This run uses the ASAP7 PDK with modified .lib files. The gates' delay, capacitance and power values were changed, so the results differ from those of the original ASAP7. The other PDK files (.lef, .gds, wire RC) are unchanged.

`src/rtl/vga_sync_gen.sv`:
```
// VGA raster timing generator: pixel/line counters with registered sync,
// visible-area and line/frame start flags aligned to the position outputs.
module vga_sync_gen #(
  parameter int H_VISIBLE = 640,
  parameter int H_FRONT   = 16,
  parameter int H_SYNC    = 96,
  parameter int H_BACK    = 48,
  parameter int V_VISIBLE = 480,
  parameter int V_FRONT   = 10,
  parameter int V_SYNC    = 2,
  parameter int V_BACK    = 33,
  parameter int SYNC_POL  = 0,
  parameter int POS_WIDTH = 10
) (
  input  logic                 i_Clk,
  input  logic                 i_Reset,
  input  logic                 i_Clk_En,
  output logic [POS_WIDTH-1:0] o_HSync_Pos,
  output logic [POS_WIDTH-1:0] o_VSync_Pos,
  output logic                 o_HSync,
  output logic                 o_VSync,
  output logic                 o_Active,
  output logic                 o_Line_Start,
  output logic                 o_Frame_Start
);

  typedef logic [POS_WIDTH-1:0] pos_t;

  localparam int H_TOTAL = H_VISIBLE + H_FRONT + H_SYNC + H_BACK;
  localparam int V_TOTAL = V_VISIBLE + V_FRONT + V_SYNC + V_BACK;

  localparam pos_t H_LAST = pos_t'(H_TOTAL - 1);
  localparam pos_t V_LAST = pos_t'(V_TOTAL - 1);
  localparam pos_t H_VIS  = pos_t'(H_VISIBLE);
  localparam pos_t V_VIS  = pos_t'(V_VISIBLE);
  localparam pos_t HS_BEG = pos_t'(H_VISIBLE + H_FRONT);
  localparam pos_t HS_END = pos_t'(H_VISIBLE + H_FRONT + H_SYNC);
  localparam pos_t VS_BEG = pos_t'(V_VISIBLE + V_FRONT);
  localparam pos_t VS_END = pos_t'(V_VISIBLE + V_FRONT + V_SYNC);
  localparam pos_t ONE    = pos_t'(1);

  localparam logic SYNC_ON = (SYNC_POL != 0);

  pos_t h_nxt;
  pos_t v_nxt;
  logic hs_nxt;
  logic vs_nxt;
  logic act_nxt;
  logic ls_nxt;
  logic fs_nxt;

  // Flags are decoded from the next position so they land with it.
  always_comb begin
    h_nxt = o_HSync_Pos + ONE;
    v_nxt = o_VSync_Pos;
    if (o_HSync_Pos == H_LAST) begin
      h_nxt = '0;
      if (o_VSync_Pos == V_LAST) begin
        v_nxt = '0;
      end else begin
        v_nxt = o_VSync_Pos + ONE;
      end
    end
    hs_nxt = (h_nxt >= HS_BEG && h_nxt < HS_END)
             ? SYNC_ON : ~SYNC_ON;
    vs_nxt = (v_nxt >= VS_BEG && v_nxt < VS_END)
             ? SYNC_ON : ~SYNC_ON;
    act_nxt = (h_nxt < H_VIS) && (v_nxt < V_VIS);
    ls_nxt  = (h_nxt == '0);
    fs_nxt  = (h_nxt == '0) && (v_nxt == '0);
  end

  always_ff @(posedge i_Clk) begin
    if (i_Reset) begin
      o_HSync_Pos   <= H_LAST;
      o_VSync_Pos   <= V_LAST;
      o_HSync       <= ~SYNC_ON;
      o_VSync       <= ~SYNC_ON;
      o_Active      <= 1'b0;
      o_Line_Start  <= 1'b0;
      o_Frame_Start <= 1'b0;
    end else if (i_Clk_En) begin
      o_HSync_Pos   <= h_nxt;
      o_VSync_Pos   <= v_nxt;
      o_HSync       <= hs_nxt;
      o_VSync       <= vs_nxt;
      o_Active      <= act_nxt;
      o_Line_Start  <= ls_nxt;
      o_Frame_Start <= fs_nxt;
    end
  end

endmodule
```
`config.mk`:
```
export PLATFORM = asap7
export DESIGN_NAME = vga_sync_gen
export DESIGN_NICKNAME = d
export VERILOG_FILES = /design/src/rtl/vga_sync_gen.sv
export SDC_FILE = /design/constraint.sdc
export NUM_CORES = 1
export LEC_CHECK = 0
export ABC_AREA = 1
export BUFFER_PORTS_ARGS = -buffer_cell BUFx4_ASAP7_75t_R
export CAP_MARGIN = 25
export CORE_AREA = 1 1 7.9 8.1
export CORNER = WC
export CTS_CLUSTER_DIAMETER = 10
export DETAILED_ROUTE_END_ITERATION = 10
export DIE_AREA = 0 0 8.9 9.1
export GPL_ROUTABILITY_DRIVEN = 1
export PLACE_DENSITY = 0.84
export SETUP_SLACK_MARGIN = 50.0
export SLEW_MARGIN = 20
export SYNTH_ARGS = -nofsm -noshare
export SYNTH_HDL_FRONTEND = slang
export SYNTH_SLANG_ARGS = --single-unit
export TNS_END_PERCENT = 5
export WC_NLDM_LIB_FILES = /design/modified/asap7sc7p5t_AO_RVT_SS_nldm_211120.lib /design/modified/asap7sc7p5t_INVBUF_RVT_SS_nldm_220122.lib /design/modified/asap7sc7p5t_OA_RVT_SS_nldm_211120.lib /design/modified/asap7sc7p5t_SIMPLE_RVT_SS_nldm_211120.lib /design/modified/asap7sc7p5t_SEQ_RVT_SS_nldm_220123.lib
```
`constraint.sdc`:
```
# times in ps, capacitances in fF
create_clock -name i_Clk -period 770 [get_ports i_Clk]
set_input_delay 115.5 -clock i_Clk [delete_from_list [all_inputs] [get_ports i_Clk]]
set_output_delay 115.5 -clock i_Clk [all_outputs]
set_load 10 [all_outputs]
```
`asap7_excerpts/config.mk`:
```
# Excerpt of asap7/config.mk
# A value set with ?= is a default, which the design's own settings replace.
export DONT_USE_CELLS          = *x1p*_ASAP7* *xp*_ASAP7*
export DONT_USE_CELLS          += SDF* ICG*
export MIN_ROUTING_LAYER       ?= M2
export MIN_CLK_ROUTING_LAYER   ?= M4
export MAX_ROUTING_LAYER       ?= M7
```
`asap7_excerpts/tech.lef`:
```
# Excerpt of asap7/lef/asap7_tech_1x_201209.lef
LAYER M2
  TYPE ROUTING ;
  DIRECTION HORIZONTAL ;
  WIDTH 0.018 ;
  PITCH 0.045 0.036 ;
END M2
LAYER M3
  TYPE ROUTING ;
  DIRECTION VERTICAL ;
  PITCH 0.036 ;
  WIDTH 0.018 ;
END M3
LAYER M4
  TYPE ROUTING ;
  DIRECTION HORIZONTAL ;
  PITCH 0.048 ;
  WIDTH 0.024 ;
END M4
LAYER M5
  TYPE ROUTING ;
  DIRECTION VERTICAL ;
  PITCH 0.048 ;
  WIDTH 0.024 ;
END M5
LAYER M6
  TYPE ROUTING ;
  DIRECTION HORIZONTAL ;
  PITCH 0.064 ;
  WIDTH 0.032 ;
END M6
LAYER M7
  TYPE ROUTING ;
  DIRECTION VERTICAL ;
  PITCH 0.064 ;
  WIDTH 0.032 ;
  TYPE ROUTING ;
  DIRECTION VERTICAL ;
END M7
# Excerpt of asap7/lef/asap7sc7p5t_28_R_1x_220121a.lef
SITE asap7sc7p5t
  CLASS CORE ;
  SIZE 0.054 BY 0.270 ;
END asap7sc7p5t
```
`asap7_excerpts/setRC.tcl`:
```
# Excerpt of asap7/setRC.tcl
# Resistance in kohm and capacitance in fF, per um of wire. Final timing uses extracted values instead.
set_layer_rc -layer M2 -resistance 4.62311E-02 -capacitance 1.84542E-01
set_layer_rc -layer M3 -resistance 3.63251E-02 -capacitance 1.53955E-01
set_layer_rc -layer M4 -resistance 2.03083E-02 -capacitance 1.89434E-01
set_layer_rc -layer M5 -resistance 1.93005E-02 -capacitance 1.71593E-01
set_layer_rc -layer M6 -resistance 1.18619E-02 -capacitance 1.76146E-01
set_layer_rc -layer M7 -resistance 1.25311E-02 -capacitance 1.47030E-01
set_wire_rc -signal -resistance 3.23151E-02 -capacitance 1.73323E-01
set_wire_rc -clock -resistance 5.13971E-02 -capacitance 1.44549E-01
```
`asap7_excerpts/modified/cells.lib`:
```
/* modified .lib (not the original values) */
/* Excerpt of the modified library that the flow read. It holds, for a selection of cell families,
   the type with the most instances after synthesis of run 1. It also covers part of the worst setup
   path after synthesis of run 1. Some of that path's arcs have their delay table, with only the
   index points near the path's slews and loads. Further tables are examples, with their first few
   index points only. Units and nominal conditions, the same in each file, are given once.
   Everything else is left out. */
/* /design/modified/asap7sc7p5t_AO_RVT_SS_nldm_211120.lib (modified) */
library (asap7sc7p5t_AO_RVT_SS_nldm_211120) {
  delay_model : table_lookup;
  capacitive_load_unit (1,ff);
  leakage_power_unit : "1pW";
  time_unit : "1ps";
  voltage_unit : "1V";
  nom_voltage : 0.63;
  lu_table_template (delay_template_7x7_x1) {
    variable_1 : input_net_transition;
    variable_2 : total_output_net_capacitance;
  }
  cell (AO21x1_ASAP7_75t_R) {
    area : 0.08748;
    leakage_power () {
      value : 1643.44;
    }
    pin (Y) {
      direction : output;
      function : "(A1 * A2) + (B)";
    }
    pin (A1) {
      direction : input;
      capacitance : 0.529941;
      rise_capacitance : 0.529941;
      fall_capacitance : 0.522272;
    }
    pin (A2) {
      direction : input;
      capacitance : 0.5441;
      rise_capacitance : 0.543854;
      fall_capacitance : 0.5441;
    }
    pin (B) {
      direction : input;
      capacitance : 0.545015;
      rise_capacitance : 0.541101;
      fall_capacitance : 0.545015;
    }
  }
  cell (AOI21x1_ASAP7_75t_R) {
    area : 0.11664;
    pin (Y) {
      direction : output;
      function : "(!A1 * !B) + (!A2 * !B)";
      timing () {
        related_pin : "A2";
        timing_sense : negative_unate;
        timing_type : combinational;
        cell_rise (delay_template_7x7_x1) {
          index_1 ("5, 10");
          index_2 ("0.36, 0.72");
          values ( \
            "7.88187, 9.34794", \
            "8.76173, 10.2401" \
          );
        }
      }
    }
    pin (A1) {
      direction : input;
      capacitance : 1.06033;
      rise_capacitance : 1.05143;
      fall_capacitance : 1.06033;
    }
    pin (A2) {
      direction : input;
      capacitance : 0.911913;
      rise_capacitance : 0.911913;
      fall_capacitance : 0.909596;
    }
    pin (B) {
      direction : input;
      capacitance : 1.09834;
      rise_capacitance : 1.09834;
      fall_capacitance : 1.09617;
    }
  }
}
/* /design/modified/asap7sc7p5t_INVBUF_RVT_SS_nldm_220122.lib (modified) */
library (asap7sc7p5t_INVBUF_RVT_SS_nldm_211120) {
  lu_table_template (delay_template_7x7_x1) {
    variable_1 : input_net_transition;
    variable_2 : total_output_net_capacitance;
  }
  cell (BUFx2_ASAP7_75t_R) {
    area : 0.0729;
    leakage_power () {
      value : 1772.75;
    }
    pin (Y) {
      direction : output;
      function : "A";
      timing () {
        related_pin : "A";
        timing_sense : positive_unate;
        timing_type : combinational;
        cell_rise (delay_template_7x7_x1) {
          index_1 ("5, 10");
          index_2 ("1.44, 2.88");
          values ( \
            "23.6749, 28.8137", \
            "25.5151, 30.6768" \
          );
        }
      }
    }
    pin (A) {
      direction : input;
      capacitance : 0.41533;
      rise_capacitance : 0.41533;
      fall_capacitance : 0.415227;
    }
  }
  cell (INVx1_ASAP7_75t_R) {
    area : 0.04374;
    leakage_power () {
      value : 1032.45;
    }
    pin (Y) {
      direction : output;
      function : "!A";
      timing () {
        related_pin : "A";
        timing_sense : negative_unate;
        timing_type : combinational;
        cell_fall (delay_template_7x7_x1) {
          index_1 ("20, 40, 80, 160");
          index_2 ("11.52, 23.04");
          values ( \
            "59.4333, 109.374", \
            "66.2655, 116.102", \
            "80.4228, 129.829", \
            "107.816, 158.45" \
          );
        }
      }
    }
    pin (A) {
      direction : input;
      capacitance : 0.567191;
      rise_capacitance : 0.567191;
      fall_capacitance : 0.56655;
    }
  }
}
/* /design/modified/asap7sc7p5t_OA_RVT_SS_nldm_211120.lib (modified) */
library (asap7sc7p5t_OA_RVT_SS_nldm_211120) {
  lu_table_template (delay_template_7x7_x1) {
    variable_1 : input_net_transition;
    variable_2 : total_output_net_capacitance;
  }
  power_lut_template (power_template_7x7_x1) {
    variable_1 : input_transition_time;
    variable_2 : total_output_net_capacitance;
  }
  cell (OAI21x1_ASAP7_75t_R) {
    area : 0.11664;
    leakage_power () {
      value : 2214.68;
    }
    pin (Y) {
      direction : output;
      function : "(!A1 * !A2) + (!B)";
      timing () {
        related_pin : "A1";
        timing_sense : negative_unate;
        timing_type : combinational;
        cell_rise (delay_template_7x7_x1) {
          index_1 ("5, 10");
          index_2 ("0.72, 1.44");
          values ( \
            "8.6139, 11.2793", \
            "9.41805, 12.0708" \
          );
        }
      }
      internal_power () {
        related_pin : "B";
        when : "(!A1 * A2)";
        rise_power (power_template_7x7_x1) {
          index_1 ("5, 10, 20");
          index_2 ("0.72, 1.44");
          values ( \
            "0.309772, 0.313648", \
            "0.304266, 0.308134", \
            "0.296841, 0.302051" \
          );
        }
      }
    }
    pin (A1) {
      direction : input;
      capacitance : 0.884286;
      rise_capacitance : 0.884286;
      fall_capacitance : 0.875893;
    }
    pin (A2) {
      direction : input;
      capacitance : 0.751956;
      rise_capacitance : 0.751956;
      fall_capacitance : 0.750349;
    }
    pin (B) {
      direction : input;
      capacitance : 1.0041;
      rise_capacitance : 1.00331;
      fall_capacitance : 1.0041;
    }
  }
}
/* /design/modified/asap7sc7p5t_SIMPLE_RVT_SS_nldm_211120.lib (modified) */
library (asap7sc7p5t_SIMPLE_RVT_SS_nldm_211120) {
  lu_table_template (delay_template_7x7_x1) {
    variable_1 : input_net_transition;
    variable_2 : total_output_net_capacitance;
  }
  power_lut_template (power_template_7x7_x1) {
    variable_1 : input_transition_time;
    variable_2 : total_output_net_capacitance;
  }
  cell (AND2x2_ASAP7_75t_R) {
    area : 0.08748;
    leakage_power () {
      value : 2710.15;
    }
    pin (Y) {
      direction : output;
      function : "(A * B)";
      timing () {
        related_pin : "B";
        timing_sense : positive_unate;
        timing_type : combinational;
        cell_fall (delay_template_7x7_x1) {
          index_1 ("5, 10");
          index_2 ("1.44, 2.88");
          values ( \
            "17.6575, 20.5795", \
            "18.6827, 21.5987" \
          );
        }
      }
    }
    pin (A) {
      direction : input;
      capacitance : 0.349047;
      rise_capacitance : 0.349047;
      fall_capacitance : 0.34098;
    }
    pin (B) {
      direction : input;
      capacitance : 0.382503;
      rise_capacitance : 0.382113;
      fall_capacitance : 0.382503;
    }
  }
  cell (NAND2x1_ASAP7_75t_R) {
    area : 0.08748;
    leakage_power () {
      value : 1499.25;
    }
    pin (Y) {
      direction : output;
      function : "(!A) + (!B)";
      timing () {
        related_pin : "A";
        timing_sense : negative_unate;
        timing_type : combinational;
        cell_rise (delay_template_7x7_x1) {
          index_1 ("5, 10, 20, 40, 80, 160");
          index_2 ("0.72, 1.44");
          values ( \
            "8.30291, 10.9357", \
            "9.21492, 11.8703", \
            "11.1772, 13.8164", \
            "14.876, 17.8986", \
            "20.0856, 24.2109", \
            "27.2858, 32.9458" \
          );
        }
      }
      internal_power () {
        related_pin : "B";
        rise_power (power_template_7x7_x1) {
          index_1 ("5, 10, 20");
          index_2 ("0.72, 1.44, 2.88");
          values ( \
            "0.185801, 0.191612, 0.19584", \
            "0.17817, 0.185447, 0.190487", \
            "0.172244, 0.17617, 0.183517" \
          );
        }
      }
    }
    pin (A) {
      direction : input;
      capacitance : 0.749168;
      rise_capacitance : 0.749168;
      fall_capacitance : 0.72286;
    }
    pin (B) {
      direction : input;
      capacitance : 0.7488;
      rise_capacitance : 0.748725;
      fall_capacitance : 0.7488;
    }
  }
  cell (NOR2x1_ASAP7_75t_R) {
    area : 0.08748;
    leakage_power () {
      value : 1203.75;
    }
    pin (Y) {
      direction : output;
      function : "(!A * !B)";
      timing () {
        related_pin : "A";
        timing_sense : negative_unate;
        timing_type : combinational;
        cell_fall (delay_template_7x7_x1) {
          index_1 ("20, 40");
          index_2 ("1.44, 2.88");
          values ( \
            "20.2733, 27.1234", \
            "27.2111, 34.5218" \
          );
        }
      }
    }
    pin (A) {
      direction : input;
      capacitance : 0.846185;
      rise_capacitance : 0.821783;
      fall_capacitance : 0.846185;
    }
    pin (B) {
      direction : input;
      capacitance : 0.860089;
      rise_capacitance : 0.860089;
      fall_capacitance : 0.858538;
    }
  }
  cell (OR3x1_ASAP7_75t_R) {
    area : 0.08748;
    leakage_power () {
      value : 1814.63;
    }
    pin (Y) {
      direction : output;
      function : "(A) + (B) + (C)";
      timing () {
        related_pin : "A";
        timing_sense : positive_unate;
        timing_type : combinational;
        cell_rise (delay_template_7x7_x1) {
          index_1 ("5, 10, 20");
          index_2 ("0.72, 1.44");
          values ( \
            "17.7107, 22.1975", \
            "19.3163, 23.8251", \
            "22.5183, 27.0032" \
          );
        }
      }
    }
    pin (A) {
      direction : input;
      capacitance : 0.444835;
      rise_capacitance : 0.444835;
      fall_capacitance : 0.444236;
    }
    pin (B) {
      direction : input;
      capacitance : 0.413831;
      rise_capacitance : 0.40849;
      fall_capacitance : 0.413831;
    }
    pin (C) {
      direction : input;
      capacitance : 0.414253;
      rise_capacitance : 0.407017;
      fall_capacitance : 0.414253;
    }
  }
  cell (XOR2x2_ASAP7_75t_R) {
    area : 0.16038;
    leakage_power () {
      value : 2731.97;
    }
    pin (Y) {
      direction : output;
      function : "(A * !B) + (!A * B)";
      timing () {
        related_pin : "A";
        timing_sense : positive_unate;
        timing_type : combinational;
        when : "!B";
        cell_rise (delay_template_7x7_x1) {
          index_1 ("5, 10, 20");
          index_2 ("1.44, 2.88, 5.76");
          values ( \
            "26.8892, 31.8592, 40.4226", \
            "28.0748, 33.0342, 41.5915", \
            "30.1173, 35.0765, 43.6201" \
          );
        }
      }
    }
    pin (A) {
      direction : input;
      capacitance : 0.948926;
      rise_capacitance : 0.877528;
      fall_capacitance : 0.948926;
    }
    pin (B) {
      direction : input;
      capacitance : 1.00929;
      rise_capacitance : 1.00929;
      fall_capacitance : 1.00033;
    }
  }
}
/* /design/modified/asap7sc7p5t_SEQ_RVT_SS_nldm_220123.lib (modified) */
library (asap7sc7p5t_SEQ_RVT_SS_nldm_220123) {
  lu_table_template (delay_template_7x7) {
    variable_1 : input_net_transition;
    variable_2 : total_output_net_capacitance;
  }
  power_lut_template (passive_power_template_7x1) {
    variable_1 : input_transition_time;
  }
  cell (DFFHQNx1_ASAP7_75t_R) {
    area : 0.2916;
    leakage_power () {
      value : 3683.44;
    }
    pin (QN) {
      direction : output;
      function : "IQN";
      timing () {
        related_pin : "CLK";
        timing_sense : non_unate;
        timing_type : rising_edge;
        cell_rise (delay_template_7x7) {
          index_1 ("5, 10");
          index_2 ("2.88, 5.76, 11.52");
          values ( \
            "83.704, 103.549, 139.268", \
            "85.4032, 105.244, 140.966" \
          );
        }
      }
    }
    pin (CLK) {
      direction : input;
      capacitance : 0.35731;
      rise_capacitance : 0.357254;
      fall_capacitance : 0.35731;
      internal_power () {
        when : "(!D * !QN)";
        fall_power (passive_power_template_7x1) {
          index_1 ("5, 10, 20");
          values ( \
            "0.573154, 0.570483, 0.56528" \
          );
        }
      }
    }
    pin (D) {
      direction : input;
      capacitance : 0.419781;
      rise_capacitance : 0.419781;
      fall_capacitance : 0.414926;
    }
    ff (IQN,IQNN) {
      clocked_on : "CLK";
      next_state : "!D";
    }
  }
}
```
The following results are with the modified .lib, not the original.
# Cells and area after synthesis of run 1, for the excerpt's cell types
[synth_cells_by_type]
columns = ["cell", "n", "total_area_um2"]
rows = [
  ["NAND2x1", 46, 4.024],
  ["INVx1", 40, 1.750],
  ["DFFHQNx1", 25, 7.290],
  ["AO21x1", 19, 1.662],
  ["OAI21x1", 17, 1.983],
  ["AND2x2", 10, 0.875],
  ["NOR2x1", 10, 0.875],
  ["AOI21x1", 9, 1.050],
  ["BUFx2", 6, 0.437],
  ["XOR2x2", 2, 0.321],
  ["OR3x1", 2, 0.175],
  ["types not in the excerpt (14)", 58, 7.888],
  ["all cells", 244, 28.329],
]

# Worst setup path after synthesis of run 1, arc by arc
# OpenSTA, ideal clock, no wires.
[synth_launch]
path_kind = "flip-flop to flip-flop"
launch_clock_arrival_ps = 0.0
[synth_arcs]
columns = ["cell", "arc", "edge_in_out", "input_transition_ps", "output_load_fF", "arc_delay_ps"]
rows = [
  ["DFFHQNx1", "CLK->QN", "rise->rise", 0.0, 3.20, 84.2],
  ["INVx1", "A->Y", "rise->fall", 59.3, 11.64, 73.6],
  ["NAND2x1", "A->Y", "fall->rise", 108.2, 1.39, 27.0],
  ["NOR2x1", "A->Y", "rise->fall", 29.8, 1.64, 24.6],
  ["NAND2x1", "A->Y", "fall->rise", 26.3, 0.75, 12.5],
  ["NAND2x1", "B->Y", "rise->fall", 13.4, 0.38, 5.6],
  ["AND2x2", "B->Y", "fall->fall", 7.8, 1.47, 18.3],
  ["NAND2x1", "A->Y", "fall->rise", 9.7, 0.75, 9.3],
  ["NAND2x1", "B->Y", "rise->fall", 11.6, 1.09, 7.1],
  ["INVx1", "A->Y", "fall->rise", 10.9, 0.98, 12.3],
  ["NAND3x1", "A->Y", "rise->fall", 16.3, 0.91, 7.7],
  ["AOI21x1", "A2->Y", "fall->rise", 9.5, 0.42, 8.9],
]
[synth_path_end]
t_arrival_ps = 291.0
required_time_ps = 742.9
setup_slack_ps = 451.9

The following results are with the modified .lib, not the original.
==> summary.md, run 1 <==
| Metric | Value |
|---|---|
| Core box area | 48.14 sq um |
| Die H | 9.100 um |
| Critical path required time | 655 ps |
| Ys flop type | DFFHQNx1 |
| Cells after Synth | 244 |
| CP max stage cell | DFFHQNx1 |
| Pwr/cell area | about 3100 mW/mm^2 |
| Async SR Flop Fraction | 0% |
| Tcrit/Tclk final | 52.82% |
| Final wirelength | 476 um |
| Post-DRT Antenna Nets | 0 |
| Synth Register Bits | 25 |
| Top cells by area, synth | DFFHQNx1, NAND2x1, NAND3x1, OAI21x1, INVx1 |
| Post-synth cell types | 25 |
| Worst-path clk slew | 56 ps |
| Drt first pass iters | 2 |
| CTS HTree Levels | 1 |
| Status | completed |
| Worst Hold Launch | i_Reset |
| Most instantiated cells after synthesis | NAND2x1, INVx1, DFFHQNx1 |
| Worst-Margin Slew | 123.6 ps |
| RR Endpoint | o_Active |
| Setup_tns | 0 ps |
| Kind of critical path | reg -> out |
| Root buffer cell | BUFx2 |
| Critical Path Source Type | flip-flop |
| Vias after detailed routing | 1,935 |
| Initial cell density of the core | 58.84% |
| Worst Skew | between 6 and 7 ps |
| LEAKAGE | 422.7 nW |
| Final Instance Area | 32.16 sq um |
| Relative max-transition margin | 61.37% |
| Inst Count DP | 313 |
| YS warnings | 1 |
| Detailed Place HPWL | approximately 370 um |
| CP Capture Type | output port |
| Area Overhead vs Synth | 13.54% |
| Worst reg-to-reg path cell count | 11 |
| Endpoints failing hold | 0 |
| Hold WC Path Type | in -> reg |
| Avg Cell Area, Syn | 0.1161 sq um |
| Die ar. | 80.99 sq um |
| Overflow after GRT | 0 |
| Layout cell share with drive strength beyond 1 | around 28% |
| FP Rows | 26 |
| Total power | 0.09986 mW |
| Largest stage delay, worst path | 112 ps |
| I/O pin count | 28 |
| Die W | about 9 um |
| Total track usage | 7.623% |
| Post_cts resized | 0 |
| Final #Nets | between 200 and 300 |
| Seq/Total Area, Yosys | 25.73% |
| Worst EP arrival | 291 ps |
| Final Max Tran Viols | 0 |
| Synth Cell Area | between 20 and 30 sq um |
| Crit path time final | 406.7 ps |
| Placed inst area | 31.58 sq um |
| Largest area contributor in the netlist | DFFHQNx1 |
| Top cell type's share of synthesized area | 25.73% |
| Max VDD drop | 725.6 uV |
| Cts hold-fix bufs | 0 |
| CTS tree | built |
| RSZ-0062 raised after global routing | false |
| Post-CTS Setup Bufs | 0 |
| CTS max path bufs | 2 |
| Fill cell total of the finished layout | ~290 |
| Crit path buf inv count | 2 |
| Max Cap Viol | 0 |
| Final setup fails | 0 |
| I/O Buffers | 27 |
| Vias in the first global route | 1,884 |
| Critical-path maximum fanout | 5 |
| Iteration-0 DRC Markers | 19 |
| Routed WL per cell | 1.492 um |
| Critical Path, Cell by Cell | INVx1, BUFx4 |
| CTS buffer count | 3 |
| Vias/cell | between 6 and 7 |
| N_diodes | 0 |
| First-pass GRT wire length | between 700 and 800 um |
| Min-Delay Endpoint | o_Active |
| Mapped Nets | 247 |
| Clk Latency, worst-skew pair | 67 ps |
| R2r startpoint | o_VSync_Pos[0] |
| Fmax | 2.459 GHz |
| DRC viols | 0 |
| Clk sinks | 25 |
| Flop-to-flop setup slack | 444 ps |
| Count leader, synth | NAND2x1 |
| Gpl congestion | 0.5162 |
| Critical path's top delay family | flip-flops |
| Fin cells | 319 |
| Min-Delay Path Depth | 2 |
| Hold slack | 74.06 ps |
| Largest net degree at the start of global routing | 24 |
worst register-to-register path: stages, from the launching register on:
cell and delay, ps:
DFFHQNx1 124, NOR2x2 54, NAND3x2 21, NOR2x1 23
NAND2x1 13, NAND2x1 6, AND2x2 19, NAND2x1 11
NAND2x1 8, INVx1 14, NAND3x1 9, AOI21x1 10
report_power, final:
part / internal, mW / switching (mW)
registers: 0.0415 / 0.00287
logic: 0.0185 / 0.0236
clock network: 0.00525 / 0.00776
total: 0.0652 / 0.0342
layout by cell type (no fill, tap or decap):
cell      netlist  routed
NAND2x1        46      46
INVx1          40      40
BUFx4           0      27
DFFHQNx1       25      25
AO21x1         19      19
NAND3x1        18      18
OAI21x1        17      17
NOR2x1         10      10
AND2x2         10      10
OA21x2         10      10
AOI21x1         9       9
NOR2x2          5       5
AND3x1          4       4
BUFx2           6       4
INVx3           3       3
NAND2x2         3       3
INVx2           2       2
NAND3x2         2       2
AND2x4          2       2
OR3x1           2       2
XOR2x2          2       2
AOI211x1        2       2
BUFx6f          4       2
INVx4           1       1
OAI22x1         1       1
OR2x2           1       1
sequential cells by signal, summed over array words and instances, names as in the netlist:
| name | count |
|---|---|
| o_HSync_Pos | 10 |
| o_VSync_Pos | 10 |
| o_Active | 1 |
| o_Frame_Start | 1 |
| o_HSync | 1 |
| o_Line_Start | 1 |
| o_VSync | 1 |
stage by stage:
step / worst slack, ps / util [%]
after detailed placement: 378.1 / 65.60
final: 363.3 / 66.81
after floorplan: 451.9 / -
after CTS: 362.6 / 66.20
after global placement: 381.8 / 65.60
after global routing: 353.3 / 66.81
final cells by class:
class | instances | area (sq um) | share of cell area [%]
Clock buffer | 4 | 0.2916 | 0.9066
Inverter | 46 | 2.172 | 6.754
Multi-Input combinational cell | 163 | 17.85 | 55.48
Sequential cell | 25 | 7.290 | 22.67
Tap cell | 52 | 1.516 | 4.714
Timing Repair Buffer | 29 | 3.047 | 9.474
kinds of logic (layout without fill, tap and decap cells):
| family | Yosys count | after routing | share of synthesized area, % |
|---|---|---|---|
| compound gates | 58 | 58 | 21.92 |
| xor+xnor | 2 | 2 | 1.132 |
| buf+inv | 56 | 79 | 11.27 |
| flops | 25 | 25 | 25.73 |
| simple gates | 103 | 103 | 39.94 |
routing by layer:
metal	routed length (um)	share of wire (%)	vias up	GRT usage, %
M1	-	-	806	-
M2	185	39	1031	15.94
M3	244	51	84	16.41
M4	35	7.4	14	2.312
M5	11	2.3	0	2.049
M6	0	0	0	0
M7	0	0	-	0
how the worst max path moves through the flow:
stage | from | to | slack (ps) | cells after the start
after floorplan | o_VSync_Pos[8] | o_Active | 452 | 11
after global placement | i_Clk_En | o_Frame_Start | 382 | 6
after detailed placement | i_Clk_En | o_Frame_Start | 378 | 6
after CTS | o_HSync_Pos[8] | o_HSync_Pos[8] | 363 | 2
after global routing | o_HSync_Pos[8] | o_HSync_Pos[8] | 353 | 2
final | o_HSync_Pos[8] | o_HSync_Pos[8] | 363 | 2
Note: power is estimated with default switching activity, not from simulation.
==> inputs of run 2 (changes only) <==
--- a/config.mk
+++ b/config.mk
@@ -8,13 +8,13 @@
 export ABC_AREA = 1
 export BUFFER_PORTS_ARGS = -buffer_cell BUFx4_ASAP7_75t_R
 export CAP_MARGIN = 25
-export CORE_AREA = 1 1 7.9 8.1
+export CORE_AREA = 1 1 8.1 8.3
 export CORNER = WC
 export CTS_CLUSTER_DIAMETER = 10
 export DETAILED_ROUTE_END_ITERATION = 10
-export DIE_AREA = 0 0 8.9 9.1
+export DIE_AREA = 0 0 9.1 9.3
 export GPL_ROUTABILITY_DRIVEN = 1
-export PLACE_DENSITY = 0.84
+export PLACE_DENSITY = 0.8
 export SETUP_SLACK_MARGIN = 50.0
 export SLEW_MARGIN = 20
 export SYNTH_ARGS = -nofsm -noshare
==> constraint.sdc (replaced) <==
# times in ps, capacitances in fF
create_clock -name i_Clk -period 409 [get_ports i_Clk]
set_input_delay 61.35 -clock i_Clk [delete_from_list [all_inputs] [get_ports i_Clk]]
set_output_delay 61.35 -clock i_Clk [all_outputs]
set_load 10 [all_outputs]
The following results are with the modified .lib, not the original.
==> summary.md, run 2 (synthesis results as in run 1) <==
| Metric | Value |
|---|---|
| Status | completed (unchanged) |
| WL M2 | 192 um (was 185 um) |
| Layout cell share with drive strength beyond 1 | 28.25% (was 27.72%) |
| N_diodes | 0 (unchanged) |
| Commonest non-fill, non-tap cell in the layout | NAND2x1 (unchanged) |
| Die W | 9.100 um (was 8.900 um) |
| Max Cap Viol | 0 (unchanged) |
| Worst-path clk slew | 64 ps (was 56 ps) |
| Final setup fails | 0 (unchanged) |
| CP Capture Type | output port (unchanged) |
| Critical path's top delay family | flip-flops (unchanged) |
| Setup_tns | 0 ps (unchanged) |
| Clk sinks | 25 (unchanged) |
| Final wirelength | 495 um (was 476 um) |
| Final Max Tran Viols | 0 (unchanged) |
| Most frequent cells in the layout | NAND2x1, INVx1, BUFx4 (unchanged) |
| I/O Buffers | 27 (unchanged) |
| Gpl congestion | 0.5162 (unchanged) |
| Initial cell density of the core | 57.05% (was 58.84%) |
| Total track usage | 7.532% (was 7.623%) |
| Max VDD drop | 1617 uV (was 725.6 uV) |
| Detailed Place HPWL | 384.9 um (was 373.2 um) |
| Kind of critical path | reg -> out (unchanged) |
| DRC viols | 0 (unchanged) |
| Worst EP arrival | 291 ps (about the same) |
| Vias in the first global route | 1,861 (was 1,884) |
| I/O pin count | 28 (unchanged) |
| Endpoints failing hold | 0 (unchanged) |
| CTS max path bufs | 2 (unchanged) |
| CTS HTree Levels | 1 (unchanged) |
| Pwr/cell area | 5849 mW/mm^2 (was 3105 mW/mm^2) |
| CTS tree | built (unchanged) |
| Iteration-0 DRC Markers | 20 (was 19) |
| Worst-Margin Slew | 135.1 ps (was 123.6 ps) |
| Die H | 9.300 um (was 9.100 um) |
| Overflow after GRT | 0 (unchanged) |
| Critical Path Source Type | flip-flop (unchanged) |
| Relative max-transition margin | 57.77% (was 61.37%) |
| Vias after detailed routing | 1,990 (was 1,935) |
| Biggest regs | o_HSync_Pos x10, o_VSync_Pos x10 (unchanged) |
| Routed WL per cell | 1.542 um (was 1.492 um) |
| Hold WC Path Type | in -> reg (unchanged) |
| Fmax | 2.842 GHz |
| Die ar. | 84.63 sq um (was 80.99 sq um) |
| WL M4 | 34 um (was 35 um) |
| FP Rows | 26 (unchanged) |
| Post-DRT Antenna Nets | 0 (unchanged) |
| Largest stage delay, worst path | 110 ps (was 112 ps) |
| Core box area | 49.66 sq um (was 48.14 sq um) |
| Critical path required time | 348 ps (was 655 ps) |
| Worst Skew | 7.682 ps (was 6.367 ps) |
| Multi-input gate area | 17.85 sq um (unchanged) |
| CP max stage cell | DFFHQNx1 (unchanged) |
| Post_cts resized | 0 (unchanged) |
| LEAKAGE | 425.8 nW (was 422.7 nW) |
| Critical-path maximum fanout | 4 (was 5) |
| Root buffer cell | BUFx2 (unchanged) |
| Final #Nets | 273 (was 271) |
| Fill cell total of the finished layout | 291 (was 285) |
| Vias/cell | 6.199 (was 6.066) |
| Critical Path, Cell by Cell | INVx1, BUFx4 (unchanged) |
| Drt first pass iters | 2 (unchanged) |
| RSZ-0062 raised after global routing | true (was false) |
| Crit path time final | about 350 ps |
| M3 routed WL | 256 um (was 244 um) |
| Tcrit/Tclk final | 86.04% |
| Largest net degree at the start of global routing | 21 (was 24) |
| Cts hold-fix bufs | 0 (unchanged) |
| Clk Latency, worst-skew pair | 71 ps (was 67 ps) |
| Crit path buf inv count | 2 (unchanged) |
| Area Overhead vs Synth | 13.90% (was 13.54%) |
| Hold slack | 17.85 ps (was 74.06 ps) |
| CTS buffer count | 3 (unchanged) |
| First-pass GRT wire length | 804 um (was 790 um) |
| Register area | 7.290 sq um (unchanged) |
## run 2: cell types whose count changed in the layout (fill, tap and decap cells not counted), sizes merged
cell	previous run	this run
INV	46	47
BUF	33	34
## run 2: layout make-up
type	instances	area share [%]
multi-input combinational	163	55.31
sequential	25	22.59
timing repair buffer	31	9.806
inverter	46	6.733
tap	52	4.700
clock buffer	3	0.6778
clock inverter	1	0.1808
## run 2: final timing paths
path / endpoint / cells past startpoint / from / slack [ps]
worst max-delay path: o_VSync_Pos[2] / 2 / o_VSync_Pos[2] / 57
worst min-delay path: o_Active / 2 / i_Reset / 18
worst max register to register: o_Active / 11 / o_VSync_Pos[6] / 97
worst min register to register: o_VSync / 2 / o_VSync / 74
## run 2: metal layers
layer | vias to the layer above | share of wire (%) | GRT usage (%)
M3 | 88 | 52 | 15.95
M5 | 0 | 2.4 | 1.852
M1 | 810 | - | -
M2 | 1076 | 39 | 16.51
M7 | - | 0 | 0
M4 | 16 | 6.9 | 1.962
M6 | 0 | 0 | 0
## run 2: worst reg2reg max path: cells and delay by family (launching register included)
kind                   cells  stage delay, ps
AO/OA/AOI/OAI              1              10
AND/OR/NAND/NOR            9             153
buffers and inverters      1              14
flip-flops                 1             121
## run 2: timing repair
action                                  CTS  global route
endpoints found under the setup margin    0             2
setup buffers                             0             2
hold endpoints to repair                  0             0
## run 2: report_power, final
group          internal [mW]  switching, mW  total [mW]
sequential            0.0782        0.00517      0.0834
combinational         0.0353         0.0449      0.0805
clock                0.00846         0.0163      0.0248
total                  0.122         0.0664       0.189
## run 2: through the flow
stage	area [sq um]	util [%]	total power, mW	cells	setup slack [ps]
2_1_floorplan	28.33	-	0.1546	244	90.85
3_3_place_gp	31.81	64.06	0.1658	315	105.7
3_5_place_dp	31.81	64.06	0.1662	315	102.1
4_1_cts	32.09	64.62	0.1881	319	53.34
5_1_grt	32.27	64.97	0.1933	321	48.62
6_report	32.27	64.97	0.1887	321	57.10
==> inputs of run 3 (changes only) <==
--- a/config.mk
+++ b/config.mk
@@ -8,13 +8,15 @@
 export ABC_AREA = 1
 export BUFFER_PORTS_ARGS = -buffer_cell BUFx4_ASAP7_75t_R
 export CAP_MARGIN = 25
-export CORE_AREA = 1 1 8.1 8.3
+export CELL_PAD_IN_SITES_DETAIL_PLACEMENT = 1
+export CELL_PAD_IN_SITES_GLOBAL_PLACEMENT = 1
+export CORE_AREA = 1 1 9.1 9.3
 export CORNER = WC
 export CTS_CLUSTER_DIAMETER = 10
 export DETAILED_ROUTE_END_ITERATION = 10
-export DIE_AREA = 0 0 9.1 9.3
+export DIE_AREA = 0 0 10.1 10.3
 export GPL_ROUTABILITY_DRIVEN = 1
-export PLACE_DENSITY = 0.8
+export PLACE_DENSITY_LB_ADDON = 0.1
 export SETUP_SLACK_MARGIN = 50.0
 export SLEW_MARGIN = 20
 export SYNTH_ARGS = -nofsm -noshare
The following results are with the modified .lib, not the original.
==> summary.md, run 3 (synthesis results as in run 1) <==
| Metric | Value |
|---|---|
| Status | completed (unchanged) |
| Overflow after GRT | 0 (unchanged) |
| R2r startpoint | o_VSync_Pos[0] (was o_VSync_Pos[6]) |
| Endpoints failing hold | 0 (unchanged) |
| CP Capture Type | output port (unchanged) |
| Vias/cell | 6.027 (was 6.199) |
| CTS max path bufs | 2 (unchanged) |
| Vias after detailed routing | 1,989 (was 1,990) |
| Cts hold-fix bufs | 0 (unchanged) |
| N_diodes | 0 (unchanged) |
| Pwr/cell area | 5827 mW/mm^2 (was 5849 mW/mm^2) |
| RR Endpoint | o_Frame_Start (was o_Active) |
| Clk Latency, worst-skew pair | 69 ps (was 71 ps) |
| Total power | 0.1900 mW (was 0.1887 mW) |
| First-pass GRT wire length | 900 um (was 804 um) |
| Hold WC Path Type | in -> reg (unchanged) |
| CTS tree | built (unchanged) |
| Worst-Margin Slew | 139.4 ps (was 135.1 ps) |
| Clk sinks | 25 (unchanged) |
| FP Rows | 30 (was 26) |
| Die W | 10.10 um (was 9.100 um) |
| Tcrit/Tclk final | 86.03% (was 86.04%) |
| Worst Hold Launch | i_Reset (unchanged) |
| Die ar. | 104.0 sq um (was 84.63 sq um) |
| Fill cell total of the finished layout | 476 (was 291) |
| Flop-to-flop setup slack | 86 ps (was 97 ps) |
| Most frequent cells in the layout | NAND2x1, INVx1, BUFx4 (unchanged) |
| Total track usage | 6.723% (was 7.532%) |
| Critical Path, Cell by Cell | INVx1, BUFx4 (unchanged) |
| Setup_tns | 0 ps (unchanged) |
| CTS buffer count | 3 (unchanged) |
| Multi-input gate area | 17.85 sq um (unchanged) |
| Iteration-0 DRC Markers | 21 (was 20) |
| Worst EP arrival | 291 ps (about the same) |
| Post-CTS Setup Bufs | 0 (unchanged) |
| Fmax | 2.842 GHz (about the same) |
| Kind of critical path | reg -> out (unchanged) |
| I/O Buffers | 27 (unchanged) |
| Inst Count DP | 324 (was 315) |
| Biggest regs | o_HSync_Pos x10, o_VSync_Pos x10 (unchanged) |
| DRC viols | 0 (unchanged) |
| Pre-CTS WS | 92.64 ps (was 102.1 ps) |
| Gpl congestion | 0.5579 (was 0.5162) |
| Max VDD drop | 1198 uV (was 1617 uV) |
| Critical path required time | 348 ps (about the same) |
| Die H | 10.30 um (was 9.300 um) |
| Min-Delay Endpoint | o_Active (unchanged) |
| Worst-path clk slew | 61 ps (was 64 ps) |
| Post-DRT Antenna Nets | 0 (unchanged) |
| Largest stage delay, worst path | 111 ps (was 110 ps) |
| Worst Skew | 5.788 ps (was 7.682 ps) |
| Layout cell share with drive strength beyond 1 | 28.52% (was 28.25%) |
| Vias in the first global route | 1,910 (was 1,861) |
| Final Max Tran Viols | 0 (unchanged) |
| Largest net degree at the start of global routing | 21 (unchanged) |
| Commonest non-fill, non-tap cell in the layout | NAND2x1 (unchanged) |
| LEAKAGE | 427.0 nW (was 425.8 nW) |
| I/O pin count | 28 (unchanged) |
| Max Cap Viol | 0 (unchanged) |
| Root buffer cell | BUFx2 (unchanged) |
| Initial cell density of the core | 43.47% (was 57.05%) |
| Relative max-transition margin | 56.45% (was 57.77%) |
| Crit path time final | 351.8 ps (was 351.9 ps) |
| Post_cts resized | 0 (unchanged) |
| Routed WL per cell | 1.685 um (was 1.542 um) |
| Critical Path Source Type | flip-flop (unchanged) |
| Critical-path maximum fanout | 4 (unchanged) |
| Final wirelength | 556 um (was 495 um) |
| Min-Delay Path Depth | 2 (unchanged) |
| Post-route setup slack | 57.15 ps (was 57.10 ps) |
| Register area | 7.290 sq um (unchanged) |
| Final #Nets | 274 (was 273) |
| Detailed Place HPWL | 442.2 um (was 384.9 um) |
| Fin cells | 330 (was 321) |
| Final setup fails | 0 (unchanged) |
| Drt first pass iters | 4 (was 2) |
| RSZ-0062 raised after global routing | true (unchanged) |
| Area Overhead vs Synth | 15.08% (was 13.90%) |
| Core box area | 65.17 sq um (was 49.66 sq um) |
| CTS HTree Levels | 1 (unchanged) |
| CP max stage cell | DFFHQNx1 (unchanged) |
| Worst reg-to-reg path cell count | 11 (unchanged) |
run 3: changes by cell type in the layout (fill, tap and decap cells not counted), sizes merged:
cell,delta
BUF,+2
INV,-1
run 3: cell type report:
cell class | instances | share of cell area, %
tap | 60 | 5.367
multi-input combinational | 163 | 54.74
clock buffer | 4 | 0.8945
timing repair buffer | 32 | 9.973
sequential | 25 | 22.36
inverter | 46 | 6.664
run 3: routing by layer:
metal / GRT usage, % / up-vias / wire length (um)
M1: - / 813 / -
M2: 14.50 / 1103 / 223
M3: 14.54 / 55 / 290
M4: 1.592 / 18 / 27
M5: 1.669 / 0 / 14
M6: 0 / 0 / 0
M7: 0 / - / 0
run 3: stage by stage:
stage                     hold slack, ps  util (%)  cell area (sq um)
after floorplan                    70.79         -              28.33
after global placement             73.88     49.31              32.13
after detailed placement           74.77     49.31              32.13
after CTS                          19.11     49.75              32.43
after global routing               17.27     50.02              32.60
final                              20.24     50.02              32.60
run 3: worst max-delay path by stage:
| stage | from | end | cells after the start |
|---|---|---|---|
| after floorplan | o_VSync_Pos[8] | o_Active | 11 |
| after global placement | o_VSync_Pos[0] | o_Frame_Start | 11 |
| after detailed placement | o_VSync_Pos[0] | o_Frame_Start | 11 |
| after CTS | o_HSync_Pos[8] | o_HSync_Pos[8] | 2 |
| after global routing | o_VSync_Pos[6] | o_VSync_Pos[6] | 2 |
| final | o_VSync_Pos[2] | o_VSync_Pos[2] | 2 |
run 3: critical path: cells and delay by family (launching register included):
| kind | cells | cell delay (ps) |
|---|---|---|
| flops | 1 | 111 |
| buf+inv | 2 | 109 |
run 3: where the power goes:
group          total [mW]  switching, mW  internal [mW]
sequential         0.0835        0.00526         0.0781
clock              0.0258         0.0159        0.00989
combinational      0.0807         0.0449         0.0355
total               0.190         0.0660          0.123
